<file path="config.mk">
export PLATFORM = ihp-sg13g2
export DESIGN_NAME = legv8_multicycle_ctrl_flat
export DESIGN_NICKNAME = d
export VERILOG_FILES = /design/src/rtl/legv8_multicycle_ctrl_pkg.sv /design/src/rtl/legv8_multicycle_ctrl_if.sv /design/src/rtl/legv8_multicycle_ctrl_opdecode.sv /design/src/rtl/legv8_multicycle_ctrl.sv /design/src/flat_wrapper.sv
export SDC_FILE = /design/constraint.sdc
export NUM_CORES = 1
export LEC_CHECK = 0
export ABC_AREA = 0
export BUFFER_PORTS_ARGS = -buffer_cell sg13g2_buf_2
export CORE_MARGIN = 18
export CORE_UTILIZATION = 45
export CTS_CLUSTER_DIAMETER = 60
export CTS_CLUSTER_SIZE = 7
export DETAILED_ROUTE_END_ITERATION = 6
export PLACE_DENSITY_LB_ADDON = 0.12
export SYNTH_ARGS = -nofsm -noshare
export SYNTH_HDL_FRONTEND = slang
export SYNTH_HIERARCHICAL = 1
export SYNTH_SLANG_ARGS = --single-unit
</file>
<file path="constraint.sdc">
create_clock -name clk -period 1.25 [get_ports clk]
set_input_delay 0.125 -clock clk [delete_from_list [all_inputs] [get_ports clk]]
set_output_delay 0.125 -clock clk [all_outputs]
set_load 0.005 [all_outputs]
</file>
<file path="src/rtl/legv8_multicycle_ctrl_pkg.sv">
// Shared definitions for the LEGv8 multicycle control unit.
// Contents:
//   state_e   - control FSM states
//   OP_*      - opcode field values (R/D: instr[31:21], CB: instr[31:24], B: instr[31:26])
//   alu_op_e  - ALU operation codes driven on alu_op
//   IMM_*     - sign-extend format select, shared with the sign-extend unit
//   iclass_e / decode_t - result of the opcode decoder
package legv8_ctrl_pkg;

  typedef enum logic [3:0] {
    S_FETCH,
    S_DECODE,
    S_EXEC_R,
    S_WB_R,
    S_ADDR,
    S_MEM_RD,
    S_MEM_WR,
    S_WB_LD,
    S_BRANCH,
    S_JUMP
  } state_e;

  localparam logic [10:0] OP_ADD  = 11'b100_0101_1000;
  localparam logic [10:0] OP_SUB  = 11'b110_0101_1000;
  localparam logic [10:0] OP_AND  = 11'b100_0101_0000;
  localparam logic [10:0] OP_ORR  = 11'b101_0101_0000;
  localparam logic [10:0] OP_LDUR = 11'b111_1100_0010;
  localparam logic [10:0] OP_STUR = 11'b111_1100_0000;
  localparam logic [7:0]  OP_CBZ  = 8'b1011_0100;
  localparam logic [5:0]  OP_B    = 6'b00_0101;

  typedef enum logic [2:0] {
    ALU_ADD    = 3'b000,
    ALU_SUB    = 3'b001,
    ALU_AND    = 3'b010,
    ALU_ORR    = 3'b011,
    ALU_PASS_B = 3'b100
  } alu_op_e;

  localparam logic [1:0] IMM_B  = 2'b00;
  localparam logic [1:0] IMM_CB = 2'b10;
  localparam logic [1:0] IMM_D  = 2'b11;

  typedef enum logic [2:0] {
    CLS_NONE,
    CLS_R,
    CLS_LDUR,
    CLS_STUR,
    CLS_CBZ,
    CLS_B
  } iclass_e;

  typedef struct packed {
    iclass_e    cls;
    alu_op_e    alu_op;
    logic [1:0] imm_sel;
    logic       legal;
  } decode_t;

endpackage

</file>
<file path="src/rtl/legv8_multicycle_ctrl_if.sv">
// Memory request/ready handshake between the control unit and the single
// memory port.
//   mem_req      - request valid, held until mem_ready is seen
//   mem_we       - 1 = write (STUR), 0 = read
//   mem_is_fetch - request addresses the PC (instruction fetch)
//   mem_ready    - memory completes the current request this cycle
interface legv8_multicycle_ctrl_if;
  logic mem_req;
  logic mem_we;
  logic mem_is_fetch;
  logic mem_ready;

  modport master (output mem_req, output mem_we, output mem_is_fetch, input mem_ready);
  modport slave  (input mem_req, input mem_we, input mem_is_fetch, output mem_ready);
endinterface

</file>
<file path="src/rtl/legv8_multicycle_ctrl_opdecode.sv">
// Combinational opcode decoder: classifies the instruction register and
// provides the ALU operation and sign-extend format for it.
//   instr - instruction-register contents
//   dec   - {class, alu_op, imm_sel, legal}
module legv8_opdecode
  import legv8_ctrl_pkg::*;
(
  input  logic [31:0] instr,
  output decode_t     dec
);

  always_comb begin
    // NOTE: every field gets a default first so no path leaves it unassigned (no latch).
    dec.cls     = CLS_NONE;
    dec.alu_op  = ALU_ADD;
    dec.imm_sel = IMM_B;
    dec.legal   = 1'b0;

    // Opcode fields of different widths do not alias each other, so the
    // checks below are mutually exclusive.
    unique case (instr[31:21])
      OP_ADD:  begin dec.cls = CLS_R;    dec.alu_op = ALU_ADD; dec.legal = 1'b1; end
      OP_SUB:  begin dec.cls = CLS_R;    dec.alu_op = ALU_SUB; dec.legal = 1'b1; end
      OP_AND:  begin dec.cls = CLS_R;    dec.alu_op = ALU_AND; dec.legal = 1'b1; end
      OP_ORR:  begin dec.cls = CLS_R;    dec.alu_op = ALU_ORR; dec.legal = 1'b1; end
      OP_LDUR: begin dec.cls = CLS_LDUR; dec.imm_sel = IMM_D;  dec.legal = 1'b1; end
      OP_STUR: begin dec.cls = CLS_STUR; dec.imm_sel = IMM_D;  dec.legal = 1'b1; end
      default: begin
        if (instr[31:24] == OP_CBZ) begin
          dec.cls     = CLS_CBZ;
          dec.alu_op  = ALU_PASS_B;
          dec.imm_sel = IMM_CB;
          dec.legal   = 1'b1;
        end else if (instr[31:26] == OP_B) begin
          dec.cls     = CLS_B;
          dec.imm_sel = IMM_B;
          dec.legal   = 1'b1;
        end
      end
    endcase
  end

endmodule

</file>
<file path="src/rtl/legv8_multicycle_ctrl.sv">
// Multicycle control FSM for the LEGv8 core. Sequences fetch, decode,
// execute, memory and writeback over a shared ALU and one memory port,
// owns the memory handshake and its timeout.
//   clk, reset   - clock; synchronous active-high reset
//   instr        - instruction-register contents
//   alu_zero     - ALU zero flag, used in S_BRANCH
//   mem          - memory handshake (master side)
//   ir_write, pc_write, pc_src, imm_sel, alu_src, alu_op, reg2loc,
//   reg_write, mem_to_reg - datapath controls
//   illegal, fault - one-cycle error pulses; busy - not idling in S_FETCH
module legv8_multicycle_ctrl
  import legv8_ctrl_pkg::*;
#(
  parameter int MEM_TIMEOUT = 255
) (
  input  logic                           clk,
  input  logic                           reset,
  input  logic [31:0]                    instr,
  input  logic                           alu_zero,
  legv8_multicycle_ctrl_if.master        mem,
  output logic                           ir_write,
  output logic                           pc_write,
  output logic                           pc_src,
  output logic [1:0]                     imm_sel,
  output logic                           alu_src,
  output logic [2:0]                     alu_op,
  output logic                           reg2loc,
  output logic                           reg_write,
  output logic                           mem_to_reg,
  output logic                           illegal,
  output logic                           fault,
  output logic                           busy
);

  localparam int TW = (MEM_TIMEOUT < 2) ? 1 : $clog2(MEM_TIMEOUT + 1);
  localparam logic [TW-1:0] TO_LIMIT = TW'(MEM_TIMEOUT);

  state_e        state_q, state_d;
  logic [TW-1:0] timer_q, timer_d;
  logic [1:0]    imm_sel_q, imm_sel_d;
  decode_t       dec;

  logic mem_req, mem_we, mem_is_fetch;
  logic waiting, timed_out;

  legv8_opdecode u_opdecode (
    .instr (instr),
    .dec   (dec)
  );

  // States that hold a memory request open.
  assign waiting   = (state_q == S_FETCH) || (state_q == S_MEM_RD) || (state_q == S_MEM_WR);
  assign timed_out = (MEM_TIMEOUT != 0) && waiting && (timer_q == TO_LIMIT);

  // State register.
  always_ff @(posedge clk) begin
    // NOTE: sequential state uses non-blocking assignments so every flop samples pre-edge values.
    if (reset) begin
      state_q   <= S_FETCH;
      timer_q   <= '0;
      imm_sel_q <= IMM_B;
    end else begin
      state_q   <= state_d;
      timer_q   <= timer_d;
      imm_sel_q <= imm_sel_d;
    end
  end

  // Next-state logic and wait counter.
  always_comb begin
    state_d = state_q;
    timer_d = '0;
    if (waiting && timed_out) begin
      state_d = S_FETCH;
    end else if (waiting && !mem.mem_ready) begin
      if (MEM_TIMEOUT != 0) timer_d = timer_q + TW'(1);
    end else begin
      unique case (state_q)
        S_FETCH:  state_d = S_DECODE;
        S_DECODE: begin
          unique case (dec.cls)
            CLS_R:              state_d = S_EXEC_R;
            CLS_LDUR, CLS_STUR: state_d = S_ADDR;
            CLS_CBZ:            state_d = S_BRANCH;
            CLS_B:              state_d = S_JUMP;
            default:            state_d = S_FETCH;
          endcase
        end
        S_EXEC_R: state_d = S_WB_R;
        S_ADDR:   state_d = (dec.cls == CLS_STUR) ? S_MEM_WR : S_MEM_RD;
        S_MEM_RD: state_d = S_WB_LD;
        default:  state_d = S_FETCH;
      endcase
    end
  end

  // Output logic. Everything is forced low while reset is asserted so an
  // aborted transaction issues no request or write.
  always_comb begin
    mem_req      = 1'b0;
    mem_we       = 1'b0;
    mem_is_fetch = 1'b0;
    ir_write     = 1'b0;
    pc_write     = 1'b0;
    pc_src       = 1'b0;
    imm_sel_d    = imm_sel_q;
    alu_src      = 1'b0;
    alu_op       = ALU_ADD;
    reg2loc      = 1'b0;
    reg_write    = 1'b0;
    mem_to_reg   = 1'b0;
    illegal      = 1'b0;
    fault        = 1'b0;
    busy         = 1'b0;

    if (reset) begin
      imm_sel_d = IMM_B;
    end else begin
      busy  = (state_q != S_FETCH);
      fault = timed_out;
      unique case (state_q)
        S_FETCH: begin
          mem_req      = !timed_out;
          mem_is_fetch = !timed_out;
          if (!timed_out && mem.mem_ready) begin
            ir_write = 1'b1;
            pc_write = 1'b1;
          end
        end
        S_DECODE: begin
          imm_sel_d = dec.imm_sel;
          // Register read happens here, so Rt must already be selected.
          reg2loc   = (dec.cls == CLS_STUR) || (dec.cls == CLS_CBZ);
          illegal   = !dec.legal;
        end
        S_EXEC_R: alu_op = dec.alu_op;
        S_WB_R:   reg_write = 1'b1;
        S_ADDR: begin
          alu_src   = 1'b1;
          imm_sel_d = IMM_D;
          reg2loc   = (dec.cls == CLS_STUR);
        end
        S_MEM_RD: mem_req = !timed_out;
        S_MEM_WR: begin
          mem_req = !timed_out;
          mem_we  = !timed_out;
        end
        S_WB_LD: begin
          reg_write  = 1'b1;
          mem_to_reg = 1'b1;
        end
        S_BRANCH: begin
          reg2loc   = 1'b1;
          alu_op    = ALU_PASS_B;
          imm_sel_d = IMM_CB;
          pc_write  = alu_zero;
          pc_src    = alu_zero;
        end
        S_JUMP: begin
          imm_sel_d = IMM_B;
          pc_write  = 1'b1;
          pc_src    = 1'b1;
        end
        default: ;
      endcase
    end
  end

  assign imm_sel          = imm_sel_d;
  assign mem.mem_req      = mem_req;
  assign mem.mem_we       = mem_we;
  assign mem.mem_is_fetch = mem_is_fetch;

endmodule

</file>
<file path="src/flat_wrapper.sv">
// flat-port wrapper written by rule: the top's interface ports become plain ports
module legv8_multicycle_ctrl_flat import legv8_ctrl_pkg::*;
#(
  parameter int MEM_TIMEOUT = 255
)
  (clk, reset, instr, alu_zero, ir_write, pc_write, pc_src, imm_sel, alu_src, alu_op, reg2loc, reg_write, mem_to_reg, illegal, fault, busy, mem_mem_req, mem_mem_we, mem_mem_is_fetch, mem_mem_ready);
  legv8_multicycle_ctrl_if mem_i ();
  input  logic clk;
  input  logic reset;
  input  logic [31:0] instr;
  input  logic alu_zero;
  output logic ir_write;
  output logic pc_write;
  output logic pc_src;
  output logic [1:0] imm_sel;
  output logic alu_src;
  output logic [2:0] alu_op;
  output logic reg2loc;
  output logic reg_write;
  output logic mem_to_reg;
  output logic illegal;
  output logic fault;
  output logic busy;
  output wire logic [$bits(mem_i.mem_req)-1:0] mem_mem_req;
  output wire logic [$bits(mem_i.mem_we)-1:0] mem_mem_we;
  output wire logic [$bits(mem_i.mem_is_fetch)-1:0] mem_mem_is_fetch;
  input wire logic [$bits(mem_i.mem_ready)-1:0] mem_mem_ready;
  assign mem_mem_req = mem_i.mem_req;
  assign mem_mem_we = mem_i.mem_we;
  assign mem_mem_is_fetch = mem_i.mem_is_fetch;
  assign mem_i.mem_ready = mem_mem_ready;
  legv8_multicycle_ctrl #(.MEM_TIMEOUT(MEM_TIMEOUT)) u_core (.clk(clk), .reset(reset), .instr(instr), .alu_zero(alu_zero), .mem(mem_i), .ir_write(ir_write), .pc_write(pc_write), .pc_src(pc_src), .imm_sel(imm_sel), .alu_src(alu_src), .alu_op(alu_op), .reg2loc(reg2loc), .reg_write(reg_write), .mem_to_reg(mem_to_reg), .illegal(illegal), .fault(fault), .busy(busy));
endmodule
</file>
<file path="ihp-sg13g2_excerpts/config.mk">
# Some lines of ihp-sg13g2/config.mk
# A value set with ?= is a default, which the design's own settings replace.
export DONT_USE_CELLS += \
sg13g2_lgcp_1 \
sg13g2_sighold \
sg13g2_slgcp_1 \
sg13g2_dfrbp_2
export IO_PLACER_V ?= Metal2
export IO_PLACER_H ?= Metal3
export MIN_ROUTING_LAYER    ?= Metal2
export MAX_ROUTING_LAYER    ?= Metal5
</file>
<file path="ihp-sg13g2_excerpts/tech.lef">
# Some lines of ihp-sg13g2/lef/sg13g2_tech.lef
LAYER Metal2
  TYPE ROUTING ;
  DIRECTION VERTICAL ;
  PITCH 0.48 ;
  WIDTH 0.20 ;
END Metal2
LAYER Metal3
  TYPE ROUTING ;
  DIRECTION HORIZONTAL ;
  PITCH 0.42 ;
  WIDTH 0.20 ;
END Metal3
LAYER Metal4
  TYPE ROUTING ;
  DIRECTION VERTICAL ;
  PITCH 0.48 ;
  WIDTH 0.20 ;
END Metal4
LAYER Metal5
  TYPE ROUTING ;
  DIRECTION HORIZONTAL ;
  PITCH 0.42 ;
  WIDTH 0.20 ;
END Metal5
# Some lines of ihp-sg13g2/lef/sg13g2_stdcell.lef
SITE CoreSite
  CLASS CORE ;
  SIZE 0.48 BY 3.78 ;
END CoreSite
</file>
<file path="ihp-sg13g2_excerpts/setRC.tcl">
# Some lines of ihp-sg13g2/setRC.tcl
# Resistance in kohm and capacitance in pF, per um of wire. Final timing uses extracted values instead.
set_layer_rc -layer Metal2 -resistance 2.53519E-03 -capacitance 1.69121E-04
set_layer_rc -layer Metal3 -resistance 1.54329E-03 -capacitance 1.82832E-04
set_layer_rc -layer Metal4 -resistance 6.31424E-04 -capacitance 1.66454E-04
set_layer_rc -layer Metal5 -resistance 6.84051E-04 -capacitance 8.57431E-05
set_wire_rc -signal -resistance 2.07259E-03 -capacitance 1.73072E-04
set_wire_rc -clock -resistance 2.48603E-03 -capacitance 1.44812E-04
</file>
<file path="ihp-sg13g2_excerpts/cells.lib">
/* An excerpt, not the whole library; the values are those that the flow read. It holds, for a
   selection of cell families, the type with the most total area after synthesis. It also covers
   part of the worst setup path after synthesis. Some of that path's arcs have their delay table,
   with only the index points near the path's slews and loads. Where several tables fit an arc's
   edges, the slowest sets its delay; tables that set no delay on this path are left out. The other
   tables are samples, cut to their first index points. Other cells, attributes and tables are
   omitted. */
/* ihp-sg13g2/lib/sg13g2_stdcell_typ_1p20V_25C.lib */
library (sg13g2_stdcell_typ_1p20V_25C) {
  delay_model : table_lookup;
  capacitive_load_unit (1,pf);
  leakage_power_unit : "1pW";
  time_unit : "1ns";
  voltage_unit : "1V";
  nom_temperature : 25;
  nom_voltage : 1.2;
  operating_conditions (sg13g2_stdcell_typ_1p20V_25C) {
    process : 1;
    temperature : 25;
    voltage : 1.2;
  }
  power_lut_template (POWER_7x7ds1) {
    variable_1 : input_transition_time;
    variable_2 : total_output_net_capacitance;
  }
  lu_table_template (TIMING_DELAY_7x7ds1) {
    variable_1 : input_net_transition;
    variable_2 : total_output_net_capacitance;
  }
  power_lut_template (passive_POWER_7x1ds1) {
    variable_1 : input_transition_time;
  }
  cell (sg13g2_a21oi_1) {
    area : 9.072;
    cell_leakage_power : 114.477;
    pin (Y) {
      direction : "output";
      function : "!((A1*A2)+B1)";
    }
    pin (A1) {
      direction : "input";
      capacitance : 0.00301392;
    }
    pin (A2) {
      direction : "input";
      capacitance : 0.00304949;
    }
    pin (B1) {
      direction : "input";
      capacitance : 0.00287829;
    }
  }
  cell (sg13g2_a221oi_1) {
    area : 14.5152;
    pin (Y) {
      direction : "output";
      function : "!((A1*A2)+(B1*B2)+C1)";
      timing () {
        related_pin : "B1";
        timing_sense : negative_unate;
        timing_type : combinational;
        when : "(A1 * !A2 * B2 * !C1)";
        cell_fall (TIMING_DELAY_7x7ds1) {
          index_1 ("0.0186, 0.0966");
          index_2 ("0.001, 0.0234");
          values ( \
            "0.0456987, 0.140543", \
            "0.0772352, 0.182867" \
          );
        }
      }
    }
    pin (A1) {
      direction : "input";
      capacitance : 0.00296655;
    }
    pin (A2) {
      direction : "input";
      capacitance : 0.00300247;
    }
    pin (B1) {
      direction : "input";
      capacitance : 0.00292453;
    }
    pin (B2) {
      direction : "input";
      capacitance : 0.00302059;
    }
    pin (C1) {
      direction : "input";
      capacitance : 0.0028559;
    }
  }
  cell (sg13g2_dfrbpq_1) {
    area : 48.9888;
    cell_leakage_power : 510.516;
    pin (Q) {
      direction : "output";
      function : "IQ";
    }
    pin (CLK) {
      direction : "input";
      capacitance : 0.00276968;
      internal_power () {
        rise_power (passive_POWER_7x1ds1) {
          index_1 ("0.0186, 0.0966, 0.174");
          values ( \
            "0.0110468, 0.0106605, 0.0106869" \
          );
        }
      }
    }
    pin (D) {
      direction : "input";
      capacitance : 0.00141962;
    }
    pin (RESET_B) {
      direction : "input";
      capacitance : 0.00508666;
    }
    ff (IQ,IQN) {
      clear : "RESET_B'";
      clocked_on : "CLK";
      next_state : "D";
    }
  }
  cell (sg13g2_nand4_1) {
    area : 10.8864;
    pin (Y) {
      direction : "output";
      function : "!(A*B*C*D)";
      timing () {
        related_pin : "D";
        timing_sense : negative_unate;
        timing_type : combinational;
        cell_fall (TIMING_DELAY_7x7ds1) {
          index_1 ("0.0186, 0.0966");
          index_2 ("0.001, 0.0234");
          values ( \
            "0.0829563, 0.26089", \
            "0.108794, 0.289985" \
          );
        }
      }
    }
    pin (A) {
      direction : "input";
      capacitance : 0.00287103;
    }
    pin (B) {
      direction : "input";
      capacitance : 0.00301034;
    }
    pin (C) {
      direction : "input";
      capacitance : 0.00302907;
    }
    pin (D) {
      direction : "input";
      capacitance : 0.00299934;
    }
  }
  cell (sg13g2_nor2_1) {
    area : 7.2576;
    cell_leakage_power : 82.9235;
    pin (Y) {
      direction : "output";
      function : "!(A+B)";
      internal_power () {
        related_pin : "B";
        rise_power (POWER_7x7ds1) {
          index_1 ("0.0186, 0.0966");
          index_2 ("0.001, 0.0234");
          values ( \
            "0.00214703, 0.00254861", \
            "0.00206685, 0.00230515" \
          );
        }
      }
    }
    pin (A) {
      direction : "input";
      capacitance : 0.00304068;
    }
    pin (B) {
      direction : "input";
      capacitance : 0.00291906;
    }
  }
  cell (sg13g2_nor2b_2) {
    area : 12.7008;
    pin (Y) {
      direction : "output";
      function : "!(A+!B_N)";
      timing () {
        related_pin : "B_N";
        timing_sense : positive_unate;
        timing_type : combinational;
        cell_rise (TIMING_DELAY_7x7ds1) {
          index_1 ("0.0186, 0.0966, 0.174");
          index_2 ("0.001, 0.0468");
          values ( \
            "0.0785573, 0.213982", \
            "0.116584, 0.252127", \
            "0.14183, 0.278166" \
          );
        }
      }
    }
    pin (A) {
      direction : "input";
      capacitance : 0.00567165;
    }
    pin (B_N) {
      direction : "input";
      capacitance : 0.00268047;
    }
  }
  cell (sg13g2_o21ai_1) {
    area : 9.072;
    cell_leakage_power : 126.64;
    pin (Y) {
      direction : "output";
      function : "!((A1+A2)*B1)";
      timing () {
        related_pin : "A2";
        timing_sense : negative_unate;
        timing_type : combinational;
        cell_rise (TIMING_DELAY_7x7ds1) {
          index_1 ("0.0186, 0.0966, 0.174");
          index_2 ("0.001, 0.0234");
          values ( \
            "0.0584838, 0.216364", \
            "0.0878974, 0.251992", \
            "0.108542, 0.286795" \
          );
        }
      }
    }
    pin (A1) {
      direction : "input";
      capacitance : 0.00337155;
    }
    pin (A2) {
      direction : "input";
      capacitance : 0.0033406;
    }
    pin (B1) {
      direction : "input";
      capacitance : 0.00320963;
    }
  }
  cell (sg13g2_or2_1) {
    area : 9.072;
    pin (X) {
      direction : "output";
      function : "(A+B)";
      timing () {
        related_pin : "B";
        timing_sense : positive_unate;
        timing_type : combinational;
        cell_rise (TIMING_DELAY_7x7ds1) {
          index_1 ("0.0186, 0.0966, 0.174");
          index_2 ("0.001, 0.0234");
          values ( \
            "0.0521907, 0.117816", \
            "0.0863646, 0.152687", \
            "0.107793, 0.174958" \
          );
        }
      }
    }
    pin (A) {
      direction : "input";
      capacitance : 0.00246875;
    }
    pin (B) {
      direction : "input";
      capacitance : 0.00229712;
    }
  }
}
</file>
== The excerpt's cells in the synthesized netlist ==
{| class="wikitable"
|+ Instances and area
! cell !! number !! area of all instances (um2)
|-
| dfrbpq_1 || 14 || 685.8
|-
| nor2_1 || 23 || 166.9
|-
| o21ai_1 || 10 || 90.7
|-
| a21oi_1 || 8 || 72.6
|-
| a221oi_1 || 3 || 43.5
|-
| nand4_1 || 4 || 43.5
|-
| or2_1 || 3 || 27.2
|-
| nor2b_2 || 1 || 12.7
|-
| other types (22) || 99 || 959.7
|-
| all cells || 165 || 2102.8
|}

== Cell delays on the worst setup path before layout ==
OpenSTA, ideal clock, no wires.

* Path type: input-to-output
* Arrival at the input port: 0.1250 ns

{| class="wikitable"
|+ Arc by arc
! cell !! timing arc !! edge in and out !! input transition (ns) !! load capacitance (pF) !! arc delay (ns)
|-
| nor2b_2 || B_N->Y || rise->rise || 0.0000 || 0.0063 || 0.0852
|-
| nand4_1 || D->Y || rise->fall || 0.0447 || 0.0177 || 0.2252
|-
| nor3_1 || B->Y || fall->rise || 0.2249 || 0.0024 || 0.1327
|-
| or2_1 || B->X || rise->rise || 0.0942 || 0.0122 || 0.1186
|-
| nand3b_1 || C->Y || rise->fall || 0.0611 || 0.0115 || 0.1393
|-
| o21ai_1 || A2->Y || fall->rise || 0.1238 || 0.0029 || 0.1096
|-
| a221oi_1 || B1->Y || rise->fall || 0.0813 || 0.0028 || 0.0795
|-
| nor3_1 || C->Y || fall->rise || 0.0781 || 0.0050 || 0.1105
|}

* Arrival: 1.1255 ns
* Required time: 1.1250 ns
* Setup slack: -0.0005 ns

==> reports/results.ini <==
[finish]
final_cell_mix = 53 x buf_1, 40 x buf_2, 19 x nor2_1, 14 x tiehi
mostFrequentLayoutCell = buf_1
finish.instance_area_um2 = 3150
drive_gt1_frac = 0.282
synthToLayoutAreaGrowth_pct = 49.8
num-fill-cells = 212
nets = 304
antenna_cells = 0

[cts]
cts_buffers = 3
cts_tree = done
cts_root_buffer = buf_2
clk_latency_ns = 0.18
clkSinkCount = 14
clockBufferDepth = 2
cts.clk_slew.worst_paths_ns = 0.08
htree_levels = 1

[setup_path]
critPathLaunchType = input port
path_class = in -> out
cp_slowest_cell = nand4_1
cp_common_cell = buf_1
required_ns = 1.12
end_kind = output pin
reg2reg_depth = 7
cp_cell_sequence = buf_16 > nor2b_2 > nand4_1 > o21ai_1 > or2_1 > buf_1 > buf_1 > buf_1 > inv_1 > a221oi_1 > nor3_1 > buf_2
cp_max_fo = 3
critPathArrivalTime_ns = 1.25
slowest_delay_ns = 0.16

[global_routing]
globalRouteTotalUtil = 0.0692
grt_pass1_wl_mm = 8.56
grt_pass1_vias = 1418
antenna_found_initial = 0
grt_max_degree = 9
grt-ovfl-total = 0

[power]
ir_drop_v = 0.00139
switching_share = 0.178
pwr_density_cell_nw_per_um2 = 284
leakage_nw = 94.6
p_seq_frac = 0.684
p_sw_mw = 0.160
p_int_mw = 0.735
combPwrFrac = 0.167
pwr-share-clk = 0.149

[route]
ant_nets = 0
metal3_length_mm = 1.99
metal4WireLength_um = 315
drt_iter0_drc = 159
wire_per_inst_um = 20.1
drc_errors = 0
wl_mm = 5.35
first_pass_iters = 4
drt-metal2-wl_mm = 3.05
viasPerCell = 5.51
vias = 1466

[synthesis]
syn_avg_cell_area_um2 = 12.7
yosysTopAreaCell = dfrbpq_1
synth_area_leaders = dfrbpq_1 33%, nor2_1 7.9%, nor3_1 6.5%, o21ai_1 4.3%, a21oi_1 3.5%
syn_area_um2 = 2100
ys.flop_type = dfrbpq_1
syn_inst = 165
synth_top_area_frac = 0.326
yosysWarnings = 5
ys_seq_area_frac = 0.326
ys_types = 30
ys_ff_latch = 14

[place]
detailed_place_hpwl_mm = 3.71
portBuffers = 32
gp_congestion = 0.538
placed_cell_area_um2 = 2650

[timing]
max_slew.worst_pin.slew_ns = 0.245
drv_fanout = 0
fin_skew_ns = 0.00840
maxClockFrequency_mhz = 730
layout_min_cycle_time_ns = 1.37
maxSlewHeadroom = 0.902
finalWorstSetupSlack_ns = -0.120
fin_setup_tns_ns = -0.308
finalMaxSlewViolations = 0
setup_viol = 4
hold_viol = 0
rsz0062_at_grt = yes
period_share = 1.10

[floorplan]
core_um2 = 4350
initial_utilization = 0.484
die_y_um = 104
n_tap_cell = 0
num_rows = 17
fp.dieW_um = 104
die_area_um2 = 10900
io_pins = 54

[job]
drv_cap = 0

[outcome]
outcome = finished with violations
violations = setup timing

[worst_hold_path]
holdCritPathClass = in -> reg
holdPathStages = 3

cell usage after synthesis (3+ instances only):
library cell	instances
nor2b_1	8
nand3b_1	4
buf_1	5
and2_1	5
xor2_1	5
dfrbpq_1	14
inv_1	12
buf_2	3
a221oi_1	3
nor2_1	23
nor4_1	6
xnor2_1	3
buf_4	3
a21oi_1	8
or2_1	3
nand2b_1	7
o21ai_1	10
nand2_1	10
nand3_1	3
nand4_1	4
a22oi_1	3
nor3_1	15
area by class of cell:
cell class,count,area [µm²],area share
Clock buffer,3,27.2,0.00864
Tie cell,14,102,0.0323
Sequential cell,14,699,0.222
Timing Repair Buffer,96,909,0.289
Inverter,12,65.3,0.0207
Multi-Input combinational cell,127,1350,0.428
metrics by stage:
step                      setup slack, ns  hold WS (ns)   util  total power [mW]  cells
after floorplan                    0.0242         0.253      -             0.680    178
after global placement             -0.112         0.296  0.608             0.726    235
after detailed placement           -0.152         0.303  0.608             0.730    235
after CTS                         -0.0547         0.202  0.690             0.879    261
after global routing               -0.219         0.213  0.724             0.926    266
final                              -0.120         0.212  0.724             0.894    266
power by group through the flow:
stage,clock [mW],combinational [mW],sequential (mW)
after global routing,0.155,0.162,0.609
after floorplan,0,0.0594,0.621
after CTS,0.137,0.132,0.609
after detailed placement,0,0.107,0.623
final,0.134,0.149,0.611
after global placement,0,0.103,0.623
metal layers:
layer,part of all wire,global-route usage,up-vias
Metal1,-,-,762
Metal2,0.57,0.198,656
Metal3,0.37,0.0885,48
Metal4,0.059,0.00630,0
Metal5,0,0,-
critical path: cells and delay by family:
family / cells / cell delay (ns)
and+or+nand+nor: 4 / 0.43
buffers and inverters: 6 / 0.40
AOI/OAI and AO/OA: 2 / 0.29
cell families after synthesis:
group           count (synthesis)  share of synthesized area
other cells                     1                    0.00345
flops                          14                      0.326
mux                             1                    0.00863
compound gates                 25                      0.121
simple gates                   93                      0.404
xor+xnor                        8                     0.0552
buf+inv                        23                     0.0820
path summary, 6_finish.rpt:
| check | from | endpoint | slack, ns |
|---|---|---|---|
| worst min register to register | u_core/timer_q[4] | u_core/timer_q[4] | 0.36 |
| worst max register to register | u_core/state_q[1] | u_core/state_q[0] | 0.07 |
| worst max-delay path | instr[27] | reg2loc | -0.12 |
| worst min-delay path | reset | u_core/state_q[3] | 0.21 |
registers in the layout (all words and copies together) (netlist names):
| signal | cells |
|---|---|
| u_core/timer_q | 8 |
| u_core/state_q | 4 |
| u_core/imm_sel_q | 2 |
what timing repair did:
item                                    CTS  global route
hold buffers                              0             0
endpoints found under the setup margin    9            25
setup buffers                            23            10
gates resized for setup                  21            20
pin swaps                                 8            13
Note: power is estimated with default switching activity, not from simulation.
